This design was run with modified .lib files in place of the original ASAP7 PDK's. Gate delays, capacitances and power were changed (see the excerpt below), so these are not the results of the original ASAP7. The PDK's .lef, .gds and wire RC files are unchanged.

<file path="config.mk">
export PLATFORM = asap7
export DESIGN_NAME = bounce_gen
export DESIGN_NICKNAME = d
export VERILOG_FILES = /design/src/rtl/bounce_gen.sv
export SDC_FILE = /design/constraint.sdc
export NUM_CORES = 1
export LEC_CHECK = 0
export BUFFER_PORTS_ARGS = -buffer_cell BUFx4_ASAP7_75t_R
export CAP_MARGIN = 30
export CORE_MARGIN = 1
export CORE_UTILIZATION = 64
export CORNER = WC
export CTS_BUF_LIST = BUFx16f_ASAP7_75t_R
export DETAILED_ROUTE_END_ITERATION = 10
export PLACE_DENSITY = 0.86
export REMOVE_ABC_BUFFERS = 1
export SLEW_MARGIN = 20
export SYNTH_ARGS = -nofsm -noshare
export SYNTH_HDL_FRONTEND = slang
export SYNTH_SLANG_ARGS = --single-unit
export WC_NLDM_LIB_FILES = /design/modified/asap7sc7p5t_AO_RVT_SS_nldm_211120.lib /design/modified/asap7sc7p5t_INVBUF_RVT_SS_nldm_220122.lib /design/modified/asap7sc7p5t_OA_RVT_SS_nldm_211120.lib /design/modified/asap7sc7p5t_SIMPLE_RVT_SS_nldm_211120.lib /design/modified/asap7sc7p5t_SEQ_RVT_SS_nldm_220123.lib
</file>
<file path="constraint.sdc">
# times in ps, capacitances in fF
create_clock -name clock -period 1601 [get_ports clock]
set_input_delay 0 -clock clock [delete_from_list [all_inputs] [get_ports clock]]
set_output_delay 0 -clock clock [all_outputs]
set_load 5 [all_outputs]
</file>
<file path="src/rtl/bounce_gen.sv">
// Programmable contact-bounce / glitch generator: turns clean level changes on sig_in
// into LFSR-driven toggle bursts followed by a settled level on a registered sig_out.
module bounce_gen #(
  parameter int         BOUNCE_MAX = 7,
  parameter int         HOLD_W     = 2,
  parameter int         SETTLE_CYC = 8,
  parameter logic [7:0] SEED       = 8'hA5
) (
  input  logic       clock,
  input  logic       reset,
  input  logic       enable,
  input  logic       glitch_en,
  input  logic       sig_in,
  output logic       sig_out,
  output logic       busy,
  output logic [7:0] edge_cnt
);

  localparam logic [7:0]    LFSR_INIT   = (SEED == 8'h00) ? 8'h01 : SEED;
  localparam int            SW          = $clog2(SETTLE_CYC + 1);
  localparam logic [3:0]    BMAX        = 4'(BOUNCE_MAX);
  localparam logic [SW-1:0] SETTLE_LOAD = SW'(SETTLE_CYC - 1);

  typedef enum logic [1:0] {
    IDLE   = 2'd0,
    BOUNCE = 2'd1,
    SETTLE = 2'd2
  } state_t;

  // Fibonacci step for x^8+x^6+x^5+x^4+1
  function automatic logic [7:0] lfsr_step(input logic [7:0] v);
    return {v[6:0], v[7] ^ v[5] ^ v[4] ^ v[3]};
  endfunction

  state_t             state_r, state_s;
  logic               sig_q_r;
  logic               level_r, level_s;
  logic               sig_out_r, sig_out_s;
  logic               busy_r;
  logic [7:0]         edge_cnt_r, edge_cnt_s;
  logic [7:0]         lfsr_r;
  logic [3:0]         toggles_r, toggles_s;
  logic [HOLD_W-1:0]  hold_r, hold_s;
  logic [SW-1:0]      settle_r, settle_s;
  logic [3:0]         burst_n_s;

  // Next-state and next-output decode
  always_comb begin
    state_s    = state_r;
    level_s    = level_r;
    sig_out_s  = sig_out_r;
    edge_cnt_s = edge_cnt_r;
    toggles_s  = toggles_r;
    hold_s     = hold_r;
    settle_s   = settle_r;
    burst_n_s  = (lfsr_r[3:0] > BMAX) ? BMAX : lfsr_r[3:0];
    if (!enable) begin
      state_s   = IDLE;
      sig_out_s = sig_q_r;
      level_s   = sig_q_r;
    end else begin
      case (state_r)
        IDLE: begin
          if (sig_q_r != level_r) begin
            sig_out_s = ~level_r;
            if (burst_n_s == 4'd0) begin
              state_s  = SETTLE;
              settle_s = SETTLE_LOAD;
            end else begin
              state_s   = BOUNCE;
              toggles_s = burst_n_s - 4'd1;
              hold_s    = lfsr_r[HOLD_W-1:0];
            end
          // a glitch never stretches past one cycle, even on back-to-back F nibbles
          end else if (glitch_en && (lfsr_r[7:4] == 4'hF) && (sig_out_r == level_r)) begin
            sig_out_s = ~level_r;
          end else begin
            sig_out_s = level_r;
          end
        end
        BOUNCE: begin
          if (hold_r != {HOLD_W{1'b0}}) begin
            hold_s = hold_r - HOLD_W'(1);
          end else if (toggles_r != 4'd0) begin
            sig_out_s = ~sig_out_r;
            toggles_s = toggles_r - 4'd1;
            hold_s    = lfsr_r[HOLD_W-1:0];
          end else begin
            state_s   = SETTLE;
            settle_s  = SETTLE_LOAD;
            sig_out_s = ~level_r;
          end
        end
        SETTLE: begin
          sig_out_s = ~level_r;
          if (settle_r != {SW{1'b0}}) begin
            settle_s = settle_r - SW'(1);
          end else begin
            state_s    = IDLE;
            level_s    = ~level_r;
            edge_cnt_s = edge_cnt_r + 8'd1;
          end
        end
        default: begin
          state_s   = IDLE;
          sig_out_s = level_r;
        end
      endcase
    end
  end

  // State, input synchroniser and output registers
  always_ff @(posedge clock or posedge reset) begin
    if (reset) begin
      state_r    <= IDLE;
      sig_q_r    <= 1'b0;
      level_r    <= 1'b0;
      sig_out_r  <= 1'b0;
      busy_r     <= 1'b0;
      edge_cnt_r <= 8'd0;
      lfsr_r     <= LFSR_INIT;
      toggles_r  <= 4'd0;
      hold_r     <= {HOLD_W{1'b0}};
      settle_r   <= {SW{1'b0}};
    end else begin
      sig_q_r    <= sig_in;
      state_r    <= state_s;
      level_r    <= level_s;
      sig_out_r  <= sig_out_s;
      busy_r     <= (state_s != IDLE);
      edge_cnt_r <= edge_cnt_s;
      toggles_r  <= toggles_s;
      hold_r     <= hold_s;
      settle_r   <= settle_s;
      if (enable) begin
        lfsr_r <= lfsr_step(lfsr_r);
      end else begin
        lfsr_r <= lfsr_r;
      end
    end
  end

  assign sig_out  = sig_out_r;
  assign busy     = busy_r;
  assign edge_cnt = edge_cnt_r;

endmodule

</file>
<file path="asap7_excerpts/config.mk">
# Excerpt of asap7/config.mk
# A value set with ?= is a default, which the design's own settings replace.
export DONT_USE_CELLS          = *x1p*_ASAP7* *xp*_ASAP7*
export DONT_USE_CELLS          += SDF* ICG*
export IO_PLACER_H             ?= M4
export IO_PLACER_V             ?= M5
export PLACE_DENSITY ?= 0.60
export MIN_ROUTING_LAYER       ?= M2
export MIN_CLK_ROUTING_LAYER   ?= M4
export MAX_ROUTING_LAYER       ?= M7
</file>
<file path="asap7_excerpts/tech.lef">
# Excerpt of asap7/lef/asap7_tech_1x_201209.lef
LAYER M1
  TYPE ROUTING ;
  DIRECTION VERTICAL ;
  PITCH 0.036 ;
  WIDTH 0.018 ;
END M1
LAYER M2
  TYPE ROUTING ;
  DIRECTION HORIZONTAL ;
  WIDTH 0.018 ;
  PITCH 0.045 0.036 ;
END M2
LAYER M3
  TYPE ROUTING ;
  DIRECTION VERTICAL ;
  PITCH 0.036 ;
  WIDTH 0.018 ;
END M3
LAYER M4
  TYPE ROUTING ;
  DIRECTION HORIZONTAL ;
  PITCH 0.048 ;
  WIDTH 0.024 ;
END M4
LAYER M5
  TYPE ROUTING ;
  DIRECTION VERTICAL ;
  PITCH 0.048 ;
  WIDTH 0.024 ;
END M5
LAYER M6
  TYPE ROUTING ;
  DIRECTION HORIZONTAL ;
  PITCH 0.064 ;
  WIDTH 0.032 ;
END M6
LAYER M7
  TYPE ROUTING ;
  DIRECTION VERTICAL ;
  PITCH 0.064 ;
  WIDTH 0.032 ;
  TYPE ROUTING ;
  DIRECTION VERTICAL ;
END M7
# Excerpt of asap7/lef/asap7sc7p5t_28_R_1x_220121a.lef
SITE asap7sc7p5t
  CLASS CORE ;
  SIZE 0.054 BY 0.270 ;
END asap7sc7p5t
</file>
<file path="asap7_excerpts/setRC.tcl">
# Excerpt of asap7/setRC.tcl
# kohm/um and fF/um, for estimates until the routed wires are extracted.
set_layer_rc -layer M2 -resistance 4.62311E-02 -capacitance 1.84542E-01
set_layer_rc -layer M3 -resistance 3.63251E-02 -capacitance 1.53955E-01
set_layer_rc -layer M4 -resistance 2.03083E-02 -capacitance 1.89434E-01
set_layer_rc -layer M5 -resistance 1.93005E-02 -capacitance 1.71593E-01
set_layer_rc -layer M6 -resistance 1.18619E-02 -capacitance 1.76146E-01
set_layer_rc -layer M7 -resistance 1.25311E-02 -capacitance 1.47030E-01
set_wire_rc -signal -resistance 3.23151E-02 -capacitance 1.73323E-01
set_wire_rc -clock -resistance 5.13971E-02 -capacitance 1.44549E-01
</file>
<file path="asap7_excerpts/modified/cells.lib">
/* modified .lib: these are not the original PDK's values */
/* Excerpt of the modified library that the flow read. It holds, for a selection of cell families,
   the type with the most instances after synthesis of run 1. Some cells of the worst setup path
   after synthesis of run 1 are included. Some of that path's arcs have their delay table, with only
   the index points near the path's slews and loads. Of an arc's conditions, only those that set its
   delay on the path are kept. Further tables are examples, with their first few index points only.
   Units and nominal conditions, the same in each file, are given once. Everything else is left out.
   */
/* /design/modified/asap7sc7p5t_AO_RVT_SS_nldm_211120.lib (modified) */
library (asap7sc7p5t_AO_RVT_SS_nldm_211120) {
  delay_model : table_lookup;
  capacitive_load_unit (1,ff);
  leakage_power_unit : "1pW";
  time_unit : "1ps";
  voltage_unit : "1V";
  nom_voltage : 0.63;
  lu_table_template (delay_template_7x7_x1) {
    variable_1 : input_net_transition;
    variable_2 : total_output_net_capacitance;
  }
  cell (AO21x1_ASAP7_75t_R) {
    area : 0.08748;
    pin (Y) {
      direction : output;
      function : "(A1 * A2) + (B)";
      max_capacitance : 46.08;
      timing () {
        related_pin : "B";
        timing_sense : positive_unate;
        timing_type : combinational;
        when : "(!A1 * A2)";
        cell_fall (delay_template_7x7_x1) {
          index_1 ("40, 80");
          index_2 ("0.72, 1.44");
          values ( \
            "70.8972, 79.1948", \
            "83.0564, 91.9553" \
          );
        }
      }
    }
    pin (A1) {
      direction : input;
      capacitance : 0.463055;
    }
    pin (A2) {
      direction : input;
      capacitance : 0.475427;
    }
    pin (B) {
      direction : input;
      capacitance : 0.476227;
    }
  }
  cell (AO221x2_ASAP7_75t_R) {
    area : 0.16038;
    pin (Y) {
      direction : output;
      function : "(A1 * A2) + (B1 * B2) + (C)";
      max_capacitance : 92.16;
      timing () {
        related_pin : "B1";
        timing_sense : positive_unate;
        timing_type : combinational;
        when : "(A1 * !A2 * B2 * !C)";
        cell_fall (delay_template_7x7_x1) {
          index_1 ("40, 80");
          index_2 ("1.44, 2.88, 5.76");
          values ( \
            "107.972, 119.449, 137.609", \
            "127.53, 139.088, 157.204" \
          );
        }
      }
    }
    pin (A1) {
      direction : input;
      capacitance : 0.392839;
    }
    pin (A2) {
      direction : input;
      capacitance : 0.364114;
    }
    pin (B1) {
      direction : input;
      capacitance : 0.435209;
    }
    pin (B2) {
      direction : input;
      capacitance : 0.405529;
    }
    pin (C) {
      direction : input;
      capacitance : 0.403031;
    }
  }
  cell (AOI21x1_ASAP7_75t_R) {
    area : 0.11664;
    leakage_power () {
      value : 1609.81;
    }
    pin (Y) {
      direction : output;
      function : "(!A1 * !B) + (!A2 * !B)";
      max_capacitance : 23.04;
    }
    pin (A1) {
      direction : input;
      capacitance : 0.926505;
    }
    pin (A2) {
      direction : input;
      capacitance : 0.796817;
    }
    pin (B) {
      direction : input;
      capacitance : 0.959715;
    }
  }
}
/* /design/modified/asap7sc7p5t_INVBUF_RVT_SS_nldm_220122.lib (modified) */
library (asap7sc7p5t_INVBUF_RVT_SS_nldm_211120) {
  lu_table_template (delay_template_7x7_x1) {
    variable_1 : input_net_transition;
    variable_2 : total_output_net_capacitance;
  }
  cell (BUFx2_ASAP7_75t_R) {
    area : 0.0729;
    leakage_power () {
      value : 1621.87;
    }
    pin (Y) {
      direction : output;
      function : "A";
      max_capacitance : 92.16;
    }
    pin (A) {
      direction : input;
      capacitance : 0.38494;
    }
  }
  cell (BUFx6f_ASAP7_75t_R) {
    area : 0.1458;
    pin (Y) {
      direction : output;
      function : "A";
      max_capacitance : 184.32;
      timing () {
        related_pin : "A";
        timing_sense : positive_unate;
        timing_type : combinational;
        cell_fall (delay_template_7x7_x1) {
          index_1 ("10, 20, 40, 80");
          index_2 ("2.88, 5.76");
          values ( \
            "33.6824, 38.0953", \
            "38.3149, 42.816", \
            "47.4661, 51.9979", \
            "60.9415, 65.8141" \
          );
        }
      }
    }
    pin (A) {
      direction : input;
      capacitance : 0.850622;
    }
  }
  cell (INVx1_ASAP7_75t_R) {
    area : 0.04374;
    leakage_power () {
      value : 594.013;
    }
    pin (Y) {
      direction : output;
      function : "!A";
      max_capacitance : 46.08;
      timing () {
        related_pin : "A";
        timing_sense : negative_unate;
        timing_type : combinational;
        cell_rise (delay_template_7x7_x1) {
          index_1 ("5, 10, 20");
          index_2 ("0.72, 1.44, 2.88");
          values ( \
            "13.0162, 19.1565, 31.2811", \
            "15.3342, 21.5169, 33.6553", \
            "19.9251, 26.2377, 38.4034" \
          );
        }
      }
    }
    pin (A) {
      direction : input;
      capacitance : 0.410924;
    }
  }
}
/* /design/modified/asap7sc7p5t_OA_RVT_SS_nldm_211120.lib (modified) */
library (asap7sc7p5t_OA_RVT_SS_nldm_211120) {
  lu_table_template (delay_template_7x7_x1) {
    variable_1 : input_net_transition;
    variable_2 : total_output_net_capacitance;
  }
  cell (OA211x2_ASAP7_75t_R) {
    area : 0.11664;
    pin (Y) {
      direction : output;
      function : "(A1 * B * C) + (A2 * B * C)";
      max_capacitance : 92.16;
      timing () {
        related_pin : "B";
        timing_sense : positive_unate;
        timing_type : combinational;
        when : "(A1 * A2 * C)";
        cell_fall (delay_template_7x7_x1) {
          index_1 ("10, 20, 40");
          index_2 ("1.44, 2.88");
          values ( \
            "67.9611, 75.7428", \
            "71.9644, 79.7428", \
            "80.7449, 88.518" \
          );
        }
      }
    }
    pin (A1) {
      direction : input;
      capacitance : 0.393691;
    }
    pin (A2) {
      direction : input;
      capacitance : 0.418821;
    }
    pin (B) {
      direction : input;
      capacitance : 0.3175;
    }
    pin (C) {
      direction : input;
      capacitance : 0.326386;
    }
  }
  cell (OA21x2_ASAP7_75t_R) {
    area : 0.10206;
    leakage_power () {
      value : 1372.62;
    }
    pin (Y) {
      direction : output;
      function : "(A1 * B) + (A2 * B)";
      max_capacitance : 92.16;
    }
    pin (A1) {
      direction : input;
      capacitance : 0.446314;
    }
    pin (A2) {
      direction : input;
      capacitance : 0.472344;
    }
    pin (B) {
      direction : input;
      capacitance : 0.462499;
    }
  }
}
/* /design/modified/asap7sc7p5t_SIMPLE_RVT_SS_nldm_211120.lib (modified) */
library (asap7sc7p5t_SIMPLE_RVT_SS_nldm_211120) {
  lu_table_template (delay_template_7x7_x1) {
    variable_1 : input_net_transition;
    variable_2 : total_output_net_capacitance;
  }
  power_lut_template (power_template_7x7_x1) {
    variable_1 : input_transition_time;
    variable_2 : total_output_net_capacitance;
  }
  cell (AND3x1_ASAP7_75t_R) {
    area : 0.08748;
    leakage_power () {
      value : 1387.18;
    }
    pin (Y) {
      direction : output;
      function : "(A * B * C)";
      max_capacitance : 46.08;
      timing () {
        related_pin : "A";
        timing_sense : positive_unate;
        timing_type : combinational;
        cell_rise (delay_template_7x7_x1) {
          index_1 ("5, 10");
          index_2 ("0.72, 1.44, 2.88");
          values ( \
            "33.3339, 39.3978, 49.9178", \
            "34.5921, 40.6203, 51.1704" \
          );
        }
      }
    }
    pin (A) {
      direction : input;
      capacitance : 0.548668;
    }
    pin (B) {
      direction : input;
      capacitance : 0.511133;
    }
    pin (C) {
      direction : input;
      capacitance : 0.510343;
    }
  }
  cell (NAND2x1_ASAP7_75t_R) {
    area : 0.08748;
    leakage_power () {
      value : 479.353;
    }
    pin (Y) {
      direction : output;
      function : "(!A) + (!B)";
      max_capacitance : 46.08;
      timing () {
        related_pin : "A";
        timing_sense : negative_unate;
        timing_type : combinational;
        cell_rise (delay_template_7x7_x1) {
          index_1 ("5, 10, 20");
          index_2 ("0.72, 1.44, 2.88");
          values ( \
            "16.6058, 21.8713, 32.1804", \
            "18.4298, 23.7405, 34.0924", \
            "22.3544, 27.6329, 37.9851" \
          );
        }
      }
      internal_power () {
        related_pin : "B";
        rise_power (power_template_7x7_x1) {
          index_1 ("5, 10");
          index_2 ("0.72, 1.44");
          values ( \
            "0.131609, 0.135725", \
            "0.126204, 0.131358" \
          );
        }
      }
    }
    pin (A) {
      direction : input;
      capacitance : 0.82316;
    }
    pin (B) {
      direction : input;
      capacitance : 0.822755;
    }
  }
  cell (NOR2x1_ASAP7_75t_R) {
    area : 0.08748;
    leakage_power () {
      value : 1054.97;
    }
    pin (Y) {
      direction : output;
      function : "(!A * !B)";
      max_capacitance : 46.08;
      timing () {
        related_pin : "A";
        timing_sense : negative_unate;
        timing_type : combinational;
        cell_rise (delay_template_7x7_x1) {
          index_1 ("5, 10, 20");
          index_2 ("0.72, 1.44, 2.88");
          values ( \
            "13.9447, 18.5948, 27.7935", \
            "15.5768, 20.2614, 29.4979", \
            "18.4022, 23.1218, 32.4145" \
          );
        }
      }
    }
    pin (A) {
      direction : input;
      capacitance : 0.883793;
    }
    pin (B) {
      direction : input;
      capacitance : 0.898315;
    }
  }
  cell (OR3x1_ASAP7_75t_R) {
    area : 0.08748;
    leakage_power () {
      value : 985.427;
    }
    pin (Y) {
      direction : output;
      function : "(A) + (B) + (C)";
      max_capacitance : 46.08;
      timing () {
        related_pin : "C";
        timing_sense : positive_unate;
        timing_type : combinational;
        cell_fall (delay_template_7x7_x1) {
          index_1 ("20, 40, 80");
          index_2 ("0.72, 1.44");
          values ( \
            "80.0814, 89.6327", \
            "86.4334, 95.9733", \
            "96.6406, 106.554" \
          );
        }
      }
    }
    pin (A) {
      direction : input;
      capacitance : 0.527212;
    }
    pin (B) {
      direction : input;
      capacitance : 0.490467;
    }
    pin (C) {
      direction : input;
      capacitance : 0.490967;
    }
  }
  cell (TIEHIx1_ASAP7_75t_R) {
    area : 0.04374;
    leakage_power () {
      value : 0.552975;
    }
    pin (H) {
      direction : output;
      function : "1";
    }
  }
  cell (XNOR2x1_ASAP7_75t_R) {
    area : 0.17496;
    pin (Y) {
      direction : output;
      function : "(A * B) + (!A * !B)";
      max_capacitance : 46.08;
      timing () {
        related_pin : "A";
        timing_sense : positive_unate;
        timing_type : combinational;
        when : "B";
        cell_fall (delay_template_7x7_x1) {
          index_1 ("80, 160, 320");
          index_2 ("0.72, 1.44, 2.88");
          values ( \
            "83.8982, 90.7982, 103.046", \
            "105.227, 112.524, 125.435", \
            "131.489, 139.497, 153.382" \
          );
        }
      }
    }
    pin (A) {
      direction : input;
      capacitance : 1.10055;
    }
    pin (B) {
      direction : input;
      capacitance : 1.10752;
    }
  }
  cell (XNOR2x2_ASAP7_75t_R) {
    area : 0.16038;
    leakage_power () {
      value : 1508.78;
    }
    pin (Y) {
      direction : output;
      function : "(A * B) + (!A * !B)";
      max_capacitance : 92.16;
      internal_power () {
        related_pin : "B";
        when : "!A";
        rise_power (power_template_7x7_x1) {
          index_1 ("5, 10, 20");
          index_2 ("1.44, 2.88, 5.76");
          values ( \
            "0.341588, 0.346461, 0.351179", \
            "0.338462, 0.343233, 0.347969", \
            "0.335379, 0.340178, 0.344937" \
          );
        }
      }
    }
    pin (A) {
      direction : input;
      capacitance : 0.712731;
    }
    pin (B) {
      direction : input;
      capacitance : 0.678445;
    }
  }
}
/* /design/modified/asap7sc7p5t_SEQ_RVT_SS_nldm_220123.lib (modified) */
library (asap7sc7p5t_SEQ_RVT_SS_nldm_220123) {
  lu_table_template (delay_template_7x7) {
    variable_1 : input_net_transition;
    variable_2 : total_output_net_capacitance;
  }
  power_lut_template (passive_power_template_7x1) {
    variable_1 : input_transition_time;
  }
  cell (DFFASRHQNx1_ASAP7_75t_R) {
    area : 0.37908;
    leakage_power () {
      value : 3283.6;
    }
    pin (QN) {
      direction : output;
      function : "IQN";
      max_capacitance : 46.08;
      timing () {
        related_pin : "CLK";
        timing_sense : non_unate;
        timing_type : rising_edge;
        cell_fall (delay_template_7x7) {
          index_1 ("5, 10");
          index_2 ("1.44, 2.88, 5.76, 11.52");
          values ( \
            "120.196, 139.218, 166.755, 210.527", \
            "122.679, 141.705, 169.223, 213.044" \
          );
        }
      }
    }
    pin (CLK) {
      direction : input;
      capacitance : 0.321147;
      internal_power () {
        when : "(!D * !RESETN * !SETN * !QN)";
        rise_power (passive_power_template_7x1) {
          index_1 ("5, 10");
          values ( \
            "0.159201, 0.158022" \
          );
        }
      }
    }
    pin (D) {
      direction : input;
      capacitance : 0.39058;
    }
    pin (RESETN) {
      direction : input;
      capacitance : 0.520979;
    }
    pin (SETN) {
      direction : input;
      capacitance : 0.759543;
    }
    ff (IQN,IQNN) {
      clear : "!SETN";
      clocked_on : "CLK";
      next_state : "!D";
      preset : "!RESETN";
    }
  }
}
</file>
Results with the modified .lib:
Word level (Yosys, flattened, before mapping)

Cells that the tools add are included.

Add/sub/neg operators: 5
$lt $le $gt $ge: 1
Equality and inequality tests: 16
Muxes and demuxes: 33
Bitwise gates (word level): 6
Reduce and logical (&&, ||, !) cells: 15

Operators with widths:

| operator            | number |
|---|---|
| $mux 4              | 10 |
| $mux 2              | 10 |
| $ne 2x2->1 const B  | 8 |
| $pmux 4 s3          | 1 |
| $sub 4x1->4 const B | 3 |
| $add 8x1->8 const B | 1 |
| $mux 1              | 8 |
| $pmux 4 s2          | 1 |
| $reduce_bool 4->1   | 2 |
| $reduce_and 7->1    | 1 |
| $ne 3x3->1 const B  | 2 |
| $pmux 2 s3          | 1 |
| $reduce_and 6->1    | 1 |
| $reduce_bool 2->1   | 3 |
| $reduce_and 5->1    | 1 |
| $eq 4x4->1 const B  | 1 |
| $gt 4x3->1 const B  | 1 |
| $logic_not 4->1     | 1 |
| $pmux 2 s2          | 1 |
| $not 1->1           | 3 |
| $pmux 1 s3          | 1 |
| $reduce_and 3->1    | 1 |
| $reduce_bool 3->1   | 1 |
| $xor 1x1->1         | 3 |
| 9 further kinds     | 10 |

Register bits after elaboration: 32
Input bits: 5
Output and inout bits: 10
Word-level logic and storage cells: 86

Depth between registers and ports, before layout

Gate-level depths: netlist of run 1.

Depth after elaboration: 8
Gate-level depth with buffers: 8
Mapped depth without buffers: 5

Least setup slack after synthesis of run 1

Ideal clock, no wire load.

Kind: register to register
Start point: register sig_q_r
End point: register toggles_r[0]
Setup time: 15.2 ps
Arrival time: 660.9 ps
Required time: 1,585.8 ps
Path slack: 924.9 ps
Cell stages (with the launch flop): 8
Path buffers: 2
Period minus slack after synthesis: 676.1 ps
Cells stage by stage: DFFASRHQNx1 -> XNOR2x1 -> AO221x2 -> AO21x1 -> BUFx6f -> OR3x1 -> OA211x2 -> BUFx6f

Cells in the longest elaborated chain, start to end: 3

RTL lines:

| element                    | RTL line | text |
|---|---|---|
| start, declared            | 36       | `logic sig_q_r;` |
| start signal, assigned     | 126      | `sig_q_r <= sig_in;` |
| $ne 1x1->1                 | 64       | `if (sig_q_r != level_r) begin` |
| $ne 2x2->1 (no line)       | --       |  |
| $reduce_and 6->1 (no line) | --       |  |
| end signal, assigned       | 132      | `toggles_r <= toggles_s;` |
| end, declared              | 42       | `logic [3:0] toggles_r, toggles_s;` |

No other way between the ends.
A chain may end at the register's enable or synchronous reset.

Worst setup path after layout of run 1

Start point: register level_r
End point: register toggles_r[3]

Cells in the longest elaborated chain, start to end: 3

RTL lines:

| element                    | RTL line | text |
|---|---|---|
| start, declared            | 37       | `logic level_r, level_s;` |
| start signal, assigned     | 128      | `level_r <= level_s;` |
| $ne 1x1->1                 | 64       |  |
| $ne 2x2->1 (no line)       | --       |  |
| $reduce_and 6->1 (no line) | --       |  |

No other way between the ends.

Cells and area after synthesis of run 1, for the excerpt's cell types

Instances and area:

| cell                          | number | total area (um^2) |
|---|---|---|
| DFFASRHQNx1                   | 32     | 12.131 |
| INVx1                         | 25     | 1.094 |
| NAND2x1                       | 19     | 1.662 |
| OA21x2                        | 14     | 1.429 |
| XNOR2x2                       | 13     | 2.085 |
| AND3x1                        | 10     | 0.875 |
| AOI21x1                       | 8      | 0.933 |
| BUFx2                         | 6      | 0.437 |
| BUFx6f                        | 5      | 0.729 |
| AO21x1                        | 5      | 0.437 |
| NOR2x1                        | 5      | 0.437 |
| OA211x2                       | 4      | 0.467 |
| OR3x1                         | 4      | 0.350 |
| XNOR2x1                       | 1      | 0.175 |
| AO221x2                       | 1      | 0.160 |
| TIEHIx1                       | 1      | 0.044 |
| types not in the excerpt (20) | 31     | 4.039 |
| all cells                     | 184    | 27.483 |

Worst setup path after synthesis of run 1, arc by arc

Ideal clock, no wire load.

Kind: register to register
Launch clock arrival: 0.0 ps

Arcs:

| cell        | timing arc | transitions  | slew at the input (ps) | fanout | output load (fF) | arc delay (ps) |
|---|---|---|---|---|---|---|
| DFFASRHQNx1 | CLK to QN  | rise to fall | 0.0                    | 5      | 3.55             | 143.2 |
| XNOR2x1     | A to Y     | fall to fall | 89.0                   | 1      | 0.44             | 83.5 |
| AO221x2     | B1 to Y    | fall to fall | 43.1                   | 5      | 3.09             | 122.3 |
| AO21x1      | B to Y     | fall to fall | 57.8                   | 1      | 0.85             | 77.8 |
| BUFx6f      | A to Y     | fall to fall | 31.5                   | 9      | 5.75             | 48.1 |
| OR3x1       | C to Y     | fall to fall | 23.1                   | 1      | 0.31             | 75.7 |
| OA211x2     | B to Y     | fall to fall | 29.3                   | 1      | 0.85             | 72.9 |
| BUFx6f      | A to Y     | fall to fall | 26.8                   | 1      | 0.39             | 37.5 |

Arrival time: 660.9 ps
Required time: 1,585.8 ps
Path slack: 924.9 ps

Results with the modified .lib:
==> qor_table.md, run 1 <==
| Result | Reported |
|---|---|
| Status | finished clean |
| CP Class | flop to flop |
| Wirelength per Cell | 1.56 microns |
| Setup TNS after final layout | 0 ps |
| GRT Overall Usage | 7.53% |
| Crit share post-route | 45.3% |
| Power density over cell area | 1980 nW/um^2 |
| Max-capacitance violation count | 0 |
| Endpoint type of the worst setup path | flop |
| Number of nets in the final layout | 229 |
| Clk sinks | 32 |
| Chip height | 8.55 microns |
| Remaining max-slew budget at the tightest pin | 28.9% |
| Count of routing violations after the opening detailed-route iteration | 17 |
| Layout area overhead | 16.3% |
| Flip-flop cell with the highest count after synthesis | DFFASRHQNx1_ASAP7_75t_R |
| Reg power frac | 33.9% |
| Clock root buffer master | BUFx16f_ASAP7_75t_R |
| Number of storage elements in the synthesis netlist | 32 |
| Initial core utilization | 68.3% |
| Area taken by flip-flops and latches | 12.1 sq um |
| Overall power | 63.2 uW |
| Average instance area after synthesis | 0.149 sq um |
| Mapped Cells | 184 |
| Net switching power | 18.9 uW |
| Number of buffer cells added on primary ports | 14 |
| Static leakage | 0.243 uW |
| Type of element launching the critical path | flop |
| Required time at the endpoint of the critical path | 1659 ps |
| Total congestion overflow | 0 |
| Die boundary width | 8.55 microns |
| Final critical-path setup slack | 875 ps |
| Share of synthesized registers carrying an async set or reset | 100% |
| Fill cell count | 179 |
| Count of unresolved DRC violations after routing | 0 |
| Number of distinct library cell variants in the gate-level netlist after synthesis | 36 |
| Switching Fraction | 29.8% |
| Final Wtd Congestion | 0.488 |
| Maximum number of pins on one net before global-route repair | 33 |
| Class of the worst hold path | input pin to async pin |
| Maximum fanout encountered on the critical timing path | 9 |
| Post-CTS Resized | 0 |
| Combinational share of power | 27.5% |
| Via count of the first global-routing pass | 1,619 |
| Pint | 44.1 uW |
| Post-detailed-route via-to-cell ratio | 6.17 |
| Sequential fraction of the synthesis area | 44.1% |
| Power share of the clock group | 38.6% |
| Worst slack on hold paths | 0.423 ps |
| Floorplan Core Area | 40.2 sq um |
| Max Clk Rate | 1380 MHz |
| Final number of setup-violating endpoints | 0 |
| Number of top-level pins | 15 |
| First-pass GRT wire length | 733 microns |
| Final count of pins violating max slew | 0 |
| Clock Latency Late Sink | 70 ps |
| Warnings from Yosys | 1 |
| Number of CTS-inserted buffers | 5 |
| Number of nets with antenna violations after routing | 0 |
| Actual slew at the worst max-slew pin | 228 ps |
| Post-route clock skew | 2.71 ps |
| Die area | 73.2 sq um |
| Max IR drop VDD | 749 uV |
| Minimum setup slack among reg-to-reg paths | 875 ps |
| Multi-input logic area | 12.6 sq um |
| CTS tree | built |
| Ratio of cells with drive above 1 in the final layout | 30.7% |
| Min cycle time layout | 726 ps |
| H-tree depth | 2 |
| Num rows | 23 |
| Netlist Area Pre-Place | 27.5 sq um |
| HPWL reported at the end of detailed placement | 307 microns |
| Router iterations before antenna repair | 3 |
| CTS max path bufs | 2 |
| Pre-CTS setup slack | 876 ps |
| Total via count in the routed design | 1,672 |
| Setup repair after global routing missed its margin | no |
| Worst EP arrival | 784 ps |
| Final hold viol count | 0 |
| Clock transition at the register clock pins on the worst setup and hold paths after CTS | 17 ps |
| Antenna Cells | 0 |
| Post-detailed-routing wire length | 423 microns |
[per-stage QoR]
stage               utilization, %  std cells  area (sq um)
finish                        79.5        271          32.0
global route                  79.5        271          32.0
CTS                           79.5        271          32.0
detailed placement            74.7        261          30.0
global placement              74.7        261          30.0
floorplan                        -        201          27.3
[cell usage in the layout (no fill, tap or decap), drive strengths merged, types with 5 or more instances in the layout]
cell type / instances
NAND2: 19
DFFASRHQN: 32
AND4: 5
AO21: 5
AOI21: 8
XNOR2: 14
NOR2: 5
BUF: 21
OA21: 14
TIEHI: 32
INV: 29
AND3: 10
[logic make-up (layout without fill, tap and decap cells)]
group	after synthesis	after routing	share of synthesized area, %
compound gates	39	39	16.4
xor+xnor	18	18	10.6
buf+inv	40	50	9.92
flops	32	32	44.1
other cells	1	32	0.159
simple gates	54	54	18.8
[sequential cells by signal (all words and copies together), names as in the netlist]
| signal | cells |
|---|---|
| level_r | 1 |
| busy | 1 |
| state_r | 2 |
| toggles_r | 4 |
| edge_cnt | 8 |
| sig_q_r | 1 |
| settle_r | 4 |
| lfsr_r | 8 |
| sig_out | 1 |
| hold_r | 2 |
[what timing repair did]
action	CTS	global route
setup buffers	0	0
hold buffers	2	0
hold endpoints to repair	1	0
[critical path: stages, from the launching register on]
cell and delay, ps:
DFFASRHQNx1_ASAP7_75t_R 166, XNOR2x1_ASAP7_75t_R 94, AO221x2_ASAP7_75t_R 132, AO21x1_ASAP7_75t_R 137, OR3x1_ASAP7_75t_R 112, OA211x2_ASAP7_75t_R 72
[final cells by class]
cell class                 count  area share, %
clock buffer                   5           5.02
sequential                    32           37.9
multi-input combinational    111           39.4
timing repair buffer          16           4.92
tap                           46           4.20
tie                           32           4.38
inverter                      26           3.65
clock inverter                 3          0.547
[metal layers]
metal	wire, microns	track usage, %
M2	150	16.6
M7	0	0
M4	35	2.19
M3	227	15.8
M5	10	2.00
M6	0	0
[synth_stat cells, types with 2 or more instances]
cell type / count / area, sq um
NOR2x1_ASAP7_75t_R: 5 / 0.437
NAND2x1_ASAP7_75t_R: 19 / 1.66
AOI21x1_ASAP7_75t_R: 8 / 0.933
BUFx2_ASAP7_75t_R: 6 / 0.437
BUFx5_ASAP7_75t_R: 2 / 0.233
OA211x2_ASAP7_75t_R: 4 / 0.467
OA21x2_ASAP7_75t_R: 14 / 1.43
AO21x1_ASAP7_75t_R: 5 / 0.437
AND4x2_ASAP7_75t_R: 2 / 0.233
AND5x1_ASAP7_75t_R: 2 / 0.233
OR5x1_ASAP7_75t_R: 2 / 0.233
BUFx6f_ASAP7_75t_R: 5 / 0.729
AND3x1_ASAP7_75t_R: 10 / 0.875
INVx1_ASAP7_75t_R: 25 / 1.09
XOR2x2_ASAP7_75t_R: 4 / 0.642
OR3x1_ASAP7_75t_R: 4 / 0.350
DFFASRHQNx1_ASAP7_75t_R: 32 / 12.1
AND4x1_ASAP7_75t_R: 3 / 0.306
OAI22x1_ASAP7_75t_R: 2 / 0.292
OR4x1_ASAP7_75t_R: 2 / 0.204
XNOR2x2_ASAP7_75t_R: 13 / 2.08
[power groups by stage]
stage	combinational, uW	sequential (uW)	clock (uW)
2_1_floorplan	15.2	20.7	0
3_3_place_gp	16.8	21.4	0
3_5_place_dp	17.2	21.7	0
4_1_cts	17.3	21.4	24.6
5_1_grt	18.4	21.8	25.1
6_report	17.4	21.4	24.4
[worst paths after layout]
kind,from,to,depth (start not counted)
worst max register to register,level_r,toggles_r[3],5
max in group asynchronous,reset,lfsr_r[5],2
worst min-delay path,reset,edge_cnt[6],2
min in group clock,enable,lfsr_r[6],3
worst max-delay path,level_r,toggles_r[3],5
worst min register to register,settle_r[3],settle_r[3],1
Power figures use the tool's default switching activity.
==> run 2: changes to the inputs <==
--- a/config.mk
+++ b/config.mk
@@ -8,11 +8,11 @@
 export BUFFER_PORTS_ARGS = -buffer_cell BUFx4_ASAP7_75t_R
 export CAP_MARGIN = 30
 export CORE_MARGIN = 1
-export CORE_UTILIZATION = 64
+export CORE_UTILIZATION = 60
 export CORNER = WC
 export CTS_BUF_LIST = BUFx16f_ASAP7_75t_R
 export DETAILED_ROUTE_END_ITERATION = 10
-export PLACE_DENSITY = 0.86
+export PLACE_DENSITY = 0.81
 export REMOVE_ABC_BUFFERS = 1
 export SLEW_MARGIN = 20
 export SYNTH_ARGS = -nofsm -noshare
==> constraint.sdc (replaced) <==
# times in ps, capacitances in fF
create_clock -name clock -period 681 [get_ports clock]
set_input_delay 0 -clock clock [delete_from_list [all_inputs] [get_ports clock]]
set_output_delay 0 -clock clock [all_outputs]
set_load 5 [all_outputs]
Results with the modified .lib:
==> qor_table.md, run 2 (synthesized netlist as in run 1, its figures left out) <==
| Result | Reported | Change |
|---|---|---|
| Status | finished clean |  |
| GRT Overall Usage | 7.71% | +0.18 points |
| CP Class | flop to flop |  |
| First-pass GRT wire length | 758 microns | +3.4% |
| Number of nets with antenna violations after routing | 0 | unchanged |
| Cell family contributing the most delay on the critical path | compound AO/OA/AOI/OAI gates |  |
| Minimum setup slack among reg-to-reg paths | 53 ps | -822 ps |
| M4 wire length | 29 microns | -17% |
| Post-detailed-route via-to-cell ratio | 6.26 | +1.5% |
| Core utilization of the finished layout | 76.9% | -2.6 points |
| Maximum fanout encountered on the critical timing path | 6 | -3 |
| Clock root buffer master | BUFx16f_ASAP7_75t_R |  |
| Number of buffer cells added on primary ports | 14 | unchanged |
| Reg2Reg Depth | 6 | +1 |
| Post-detailed-routing wire length | 456 microns | +7.8% |
| Number of CTS-inserted buffers | 5 | unchanged |
| Worst path max stage delay | 136 ps | -29 ps |
| Static leakage | 0.272 uW | +12% |
| Power density over cell area | 4690 nW/um^2 | +140% |
| Type of element launching the critical path | flop |  |
| Worst slack on hold paths | 0.584 ps | +0.161 ps |
| Clk sinks | 32 | unchanged |
| Highest-count cells in the layout ignoring fill and taps | DFFASRHQNx1_ASAP7_75t_R (32), TIEHIx1_ASAP7_75t_R (32), INVx1_ASAP7_75t_R (24) |  |
| Master of the slowest instance on the critical path | DFFASRHQNx1_ASAP7_75t_R |  |
| Endpoint type of the worst setup path | flop |  |
| Final hold viol count | 0 | unchanged |
| Final number of setup-violating endpoints | 0 | unchanged |
| Cell count after placement | 272 | +4.2% |
| Sequence of cells on the critical path | XNOR2x1 > AO221x2 > AO21x1 > BUFx6f > NAND2x1 > OA211x2 |  |
| Num rows | 24 | +4.3% |
| Via count of the first global-routing pass | 1,657 | +2.3% |
| CTS max path bufs | 2 | unchanged |
| Chip height | 8.77 microns | +2.5% |
| Die boundary width | 8.77 microns | +2.5% |
| CTS tree | built |  |
| Final count of pins violating max slew | 0 | unchanged |
| Post-route clock skew | 2.87 ps | +0.161 ps |
| Wirelength per Cell | 1.62 microns | +3.6% |
| Required time at the endpoint of the critical path | 710 ps | -949 ps |
| Worst path buffer plus inverter count | 1 | +1 |
| HPWL reported at the end of detailed placement | 334 microns | +8.9% |
| Clock Latency Late Sink | 71 ps | about the same |
| Max-capacitance violation count | 0 | unchanged |
| Min cycle time layout | 628 ps | -97.8 ps |
| Actual slew at the worst max-slew pin | 230 ps | +2.47 ps |
| Hold-fix buffers, CTS | 2 | unchanged |
| Max IR drop VDD | 1720 uV | +130% |
| Fill cell count | 198 | +11% |
| H-tree depth | 2 | unchanged |
| Overall power | 156 uW | +150% |
| Worst EP arrival | 657 ps | -127 ps |
| Launching point of the worst reg2reg path | sig_q_r |  |
| Initial core utilization | 63.3% | -5.0 points |
| Ratio of cells with drive above 1 in the final layout | 33.3% | +2.7 points |
| Area taken by flip-flops and latches | 12.1 sq um | unchanged |
| Maximum number of pins on one net before global-route repair | 33 | unchanged |
| Number of nets in the final layout | 238 | +3.9% |
| Reg2Reg Capture Point | toggles_r[0] |  |
| Class of the worst hold path | input pin to async pin |  |
| Routed M2 length | 165 microns | +10% |
| Die area | 76.9 sq um | +5.1% |
| Setup TNS after final layout | 0 ps | unchanged |
| Final Wtd Congestion | 0.524 | +7.4% |
| Layout area overhead | 21.4% |  |
| Setup bufs post-CTS | 0 | unchanged |
| Multi-input logic area | 12.6 sq um | unchanged |
| Remaining max-slew budget at the tightest pin | 28.1% | -0.77 points |
| Setup repair after global routing missed its margin | no |  |
| Number of top-level pins | 15 | unchanged |
| Worst setup startpoint | sig_q_r |  |
| Clock transition at the register clock pins on the worst setup and hold paths after CTS | 17 ps | about the same |
| Router iterations before antenna repair | 3 | unchanged |
| Floorplan Core Area | 43.4 sq um | +7.8% |
| Total via count in the routed design | 1,766 | +5.6% |
| Count of unresolved DRC violations after routing | 0 | unchanged |
| Post-CTS Resized | 0 | unchanged |
| Antenna Cells | 0 | unchanged |
| Final cell count without fillers | 282 | +4.1% |
| Crit share post-route | 92.2% | +47 points |
| Count of routing violations after the opening detailed-route iteration | 54 | +37 |
| M3 WL post-DR | 252 microns | +11% |
| Max Clk Rate | 1590 MHz | +16% |
| Total congestion overflow | 0 | unchanged |
[run 2: cell types whose count changed in the layout (fill, tap and decap cells not counted)]
cell                delta
INVx3_ASAP7_75t_R      +1
BUFx6f_ASAP7_75t_R     +9
INVx2_ASAP7_75t_R      -1
[run 2: cell type report]
cell class,count,area share [%]
clock buffers,5,4.81
multi-input cells,111,37.7
repair buffers,25,8.65
flip-flops and latches,32,36.4
clock inverters,3,0.568
inverters,26,3.50
well taps,48,4.20
tie cells,32,4.20
[run 2: per-layer routing]
| metal | up-vias | global-route usage [%] | part of all wire, % |
|---|---|---|---|
| M5 | 0 | 2.13 | 2.0 |
| M4 | 13 | 2.41 | 6.4 |
| M7 | - | 0 | 0 |
| M1 | 668 | - | - |
| M6 | 0 | 0 | 0 |
| M2 | 1011 | 16.3 | 36 |
| M3 | 74 | 16.5 | 55 |
[run 2: worst reg2reg max path, stage by stage, from the launching register on]
cell and delay [ps]:
DFFASRHQNx1_ASAP7_75t_R 136, XNOR2x1_ASAP7_75t_R 80, AO221x2_ASAP7_75t_R 125, AO21x1_ASAP7_75t_R 106
BUFx6f_ASAP7_75t_R 61, NAND2x1_ASAP7_75t_R 21, OA211x2_ASAP7_75t_R 57
[run 2: worst max path at each step]
| stage | cells past startpoint | endpoint | slack, ps |
|---|---|---|---|
| global placement | 5 | toggles_r[3] | 68 |
| global route | 6 | toggles_r[0] | 42 |
| finish | 6 | toggles_r[0] | 53 |
| floorplan | 5 | toggles_r[3] | -9 |
| CTS | 5 | toggles_r[0] | 56 |
| detailed placement | 6 | toggles_r[0] | 58 |
[run 2: power breakdown]
part           internal [uW]  switching [uW]  total [uW]  leakage (uW)
Clock                   43.0            15.1        58.1        0.0325
Sequential              38.1            9.82        48.0        0.0651
Combinational           28.0            22.2        50.4         0.174
[run 2: through the flow]
stage / worst slack, ps / cell area (sq um)
2_1_floorplan: -9.04 / 27.3
3_3_place_gp: 67.9 / 31.4
3_5_place_dp: 57.6 / 31.4
4_1_cts: 55.5 / 33.4
5_1_grt: 41.5 / 33.4
6_report: 52.9 / 33.4
==> run 3: changes to the inputs <==
--- a/config.mk
+++ b/config.mk
@@ -5,14 +5,16 @@
 export SDC_FILE = /design/constraint.sdc
 export NUM_CORES = 1
 export LEC_CHECK = 0
+export ABC_AREA = 1
 export BUFFER_PORTS_ARGS = -buffer_cell BUFx4_ASAP7_75t_R
 export CAP_MARGIN = 30
 export CORE_MARGIN = 1
-export CORE_UTILIZATION = 60
+export CORE_UTILIZATION = 61
 export CORNER = WC
 export CTS_BUF_LIST = BUFx16f_ASAP7_75t_R
 export DETAILED_ROUTE_END_ITERATION = 10
-export PLACE_DENSITY = 0.81
+export GPL_TIMING_DRIVEN = 0
+export PLACE_DENSITY = 0.82
 export REMOVE_ABC_BUFFERS = 1
 export SLEW_MARGIN = 20
 export SYNTH_ARGS = -nofsm -noshare
Results with the modified .lib:
==> qor_table.md, run 3 <==
| Result | Reported | Change |
|---|---|---|
| Status | finished clean |  |
| Number of nets in the final layout | 302 | +27% |
| Final count of pins violating max slew | 0 | unchanged |
| Chip height | 9.29 microns | +6.0% |
| Ratio of cells with drive above 1 in the final layout | 26.8% | -6.5 points |
| Die area | 86.4 sq um | +12% |
| Routed M2 length | 177 microns | +7.3% |
| Number of CTS-inserted buffers | 5 | unchanged |
| Class of the worst hold path | input pin to flop |  |
| Min cycle time layout | 522 ps | -106 ps |
| M3 WL post-DR | 225 microns | -11% |
| Initial core utilization | 63.9% | +0.55 points |
| H-tree depth | 2 | unchanged |
| CP Class | flop to flop |  |
| Router iterations before antenna repair | 3 | unchanged |
| Clk sinks | 32 | unchanged |
| Via count of the first global-routing pass | 1,867 | +13% |
| Core utilization of the finished layout | 76.6% | -0.30 points |
| Actual slew at the worst max-slew pin | 147 ps | -83.4 ps |
| Type of element launching the critical path | flop |  |
| Number of storage elements in the synthesis netlist | 32 | unchanged |
| Warnings from Yosys | 1 | unchanged |
| Post-route clock skew | 3.40 ps | +0.531 ps |
| Maximum number of pins on one net before global-route repair | 19 | -42% |
| Count of unresolved DRC violations after routing | 0 | unchanged |
| Worst setup startpoint | state_r[1] |  |
| Compound-gate portion of the synthesized area | 12.2% | -4.3 points |
| CTS tree | built |  |
| Cell types with the largest area share after synthesis | DFFASRHQNx1_ASAP7_75t_R (37%), NOR2x1_ASAP7_75t_R (12%), NAND2x1_ASAP7_75t_R (8.9%), OAI21x1_ASAP7_75t_R (7.2%), NOR2x2_ASAP7_75t_R (4.9%) |  |
| Setup repair after global routing missed its margin | no |  |
| Netlist Area Pre-Place | 32.5 sq um | +18% |
| Clock root buffer master | BUFx16f_ASAP7_75t_R |  |
| Sequential fraction of the synthesis area | 37.4% | -6.8 points |
| Total via count in the routed design | 1,972 | +12% |
| Required time at the endpoint of the critical path | 711 ps | about the same |
| Max-capacitance violation count | 0 | unchanged |
| CTS max path bufs | 2 | unchanged |
| Final number of setup-violating endpoints | 0 | unchanged |
| Count of routing violations after the opening detailed-route iteration | 23 | -57% |
| Total congestion overflow | 0 | unchanged |
| GRT Overall Usage | 7.05% | -0.66 points |
| Number of nets with antenna violations after routing | 0 | unchanged |
| Number of top-level pins | 15 | unchanged |
| Synthesized-area fraction occupied by xor and xnor cells | 5.03% | -5.5 points |
| Top cell type's share of synthesized area | 37.4% | -6.8 points |
| Adder-cell area share of the yosys netlist | 0% | unchanged |
| Setup TNS after final layout | 0 ps | unchanged |
| Post-synth top cells | NOR2x1_ASAP7_75t_R (43), NAND2x1_ASAP7_75t_R (33), DFFASRHQNx1_ASAP7_75t_R (32) |  |
| Flip-flop cell with the highest count after synthesis | DFFASRHQNx1_ASAP7_75t_R |  |
| Num rows | 26 | +8.3% |
| Final Wtd Congestion | 0.526 | +0.40% |
| Average instance area after synthesis | 0.134 sq um | -10% |
| Final cell count without fillers | 350 | +24% |
| Number of distinct library cell variants in the gate-level netlist after synthesis | 29 | -19% |
| Worst EP arrival | 552 ps | -105 ps |
| M4 wire length | 34 microns | +17% |
| Mapped Cells | 242 | +32% |
| Post-detailed-route via-to-cell ratio | 5.63 | -10% |
| Basic-gate share of the synthesized area counting and, or, nand and nor cells | 38.5% | +20 points |
| Wirelength per Cell | 1.28 microns | -21% |
| Static leakage | 0.282 uW | +3.7% |
| Share of synthesized registers carrying an async set or reset | 100% | unchanged |
| HPWL reported at the end of detailed placement | 357 microns | +6.7% |
| Maximum fanout encountered on the critical timing path | 5 | -1 |
| Most frequent standard cell in the layout excluding fill and tap cells | NOR2x1_ASAP7_75t_R |  |
| Clock transition at the register clock pins on the worst setup and hold paths after CTS | 17 ps | about the same |
| Setup bufs post-CTS | 0 | unchanged |
| Endpoint type of the worst setup path | flop |  |
| Power density over cell area | 6300 nW/um^2 | +34% |
| Remaining max-slew budget at the tightest pin | 54.2% | +26 points |
| Launching point of the worst reg2reg path | state_r[1] |  |
| Highest-count cells in the layout ignoring fill and taps | NOR2x1_ASAP7_75t_R (43), NAND2x1_ASAP7_75t_R (33), DFFASRHQNx1_ASAP7_75t_R (32), TIEHIx1_ASAP7_75t_R (32), INVx1_ASAP7_75t_R (28) |  |
| Final hold viol count | 0 | unchanged |
| Antenna Cells | 0 | unchanged |
| Overall power | 245 uW | +57% |
| First-pass GRT wire length | 788 microns | +4.0% |
| Worst slack on hold paths | 20.5 ps | +19.9 ps |
| Die boundary width | 9.29 microns | +6.0% |
| Floorplan Core Area | 50.8 sq um | +17% |
| Number of buffer cells added on primary ports | 14 | unchanged |
| Dominant cell type by area after synthesis | DFFASRHQNx1_ASAP7_75t_R |  |
| Max IR drop VDD | 1640 uV | -4.7% |
| Clock Latency Late Sink | 71 ps | about the same |
| Layout area overhead | 19.9% |  |
| Max Clk Rate | 1910 MHz | +20% |
| Crit share post-route | 76.7% | -16 points |
| Cell count after placement | 338 | +24% |
| Leading cell type by number of instances after synthesis | NOR2x1_ASAP7_75t_R |  |
| Largest family of logic cells by synthesized area | simple AND/OR/NAND/NOR gates |  |
| Post-detailed-routing wire length | 447 microns | -2.0% |
| Min-Delay Startpoint | sig_in |  |
[run 3: cell count changes in the layout (fill, tap and decap cells not counted), moves of 5 or more]
cell and change:
NAND2x2_ASAP7_75t_R +5, XNOR2x2_ASAP7_75t_R -12, OA21x2_ASAP7_75t_R -11, NOR2x2_ASAP7_75t_R +11
INVx2_ASAP7_75t_R +6, NOR2x1_ASAP7_75t_R +38, NAND2x1_ASAP7_75t_R +14, NAND3x1_ASAP7_75t_R +6
AND2x2_ASAP7_75t_R +9, OAI21x1_ASAP7_75t_R +19, BUFx6f_ASAP7_75t_R -7
[run 3: worst paths after layout]
check	depth (start not counted)	to	slack [ps]
max	7	settle_r[0]	159
min	3	sig_q_r	20
max reg2reg	7	settle_r[0]	159
min reg2reg	1	settle_r[3]	107
max in group asynchronous	5	lfsr_r[2]	536
min in group asynchronous	4	edge_cnt[7]	28
[run 3: through the flow]
step | setup slack, ps | cell area (sq um)
3_3_place_gp | 158 | 36.5
4_1_cts | 157 | 38.9
6_report | 159 | 38.9
2_1_floorplan | 188 | 33.6
3_5_place_dp | 156 | 36.8
5_1_grt | 137 | 38.9
[run 3: worst max-delay path, cell delays in order, from the launching register on]
cell	delay, ps
DFFASRHQNx1_ASAP7_75t_R	175
NAND2x1_ASAP7_75t_R	66
INVx2_ASAP7_75t_R	33
AND3x2_ASAP7_75t_R	45
AND2x4_ASAP7_75t_R	36
OAI21x1_ASAP7_75t_R	59
NAND2x1_ASAP7_75t_R	39
NAND2x2_ASAP7_75t_R	27
[run 3: routing by layer]
layer	vias to the layer above	GRT usage, %	part of all wire (%)
M1	810	-	-
M2	1076	15.6	40
M3	72	13.9	50
M4	14	2.95	7.6
M5	0	2.01	2.2
M6	0	0	0
M7	-	0	0
[run 3: where the power goes]
group | internal, uW | total (uW) | switching, uW
logic | 49.4 | 123 | 73.8
clock network | 42.8 | 57.6 | 14.7
registers | 48.0 | 64.1 | 16.0
[run 3: kinds of logic after synthesis]
kind of cell | after synthesis
flops | 32
simple gates | 121
other cells | 1
compound gates | 36
buf+inv | 42
xor+xnor | 10
[run 3: cell type report]
class | count | area (sq um)
tie | 32 | 1.40
fill | 252 | 11.9
sequential | 32 | 12.1
timing repair buffer | 20 | 2.01
inverter | 39 | 1.97
multi-input combinational | 167 | 18.1
tap | 52 | 1.52
clock inverter | 3 | 0.175
clock buffer | 5 | 1.60
[run 3: timing repair]
action	in CTS	in global routing
endpoints found under the hold margin	7	0
hold buffers	4	0
resized for setup	0	0
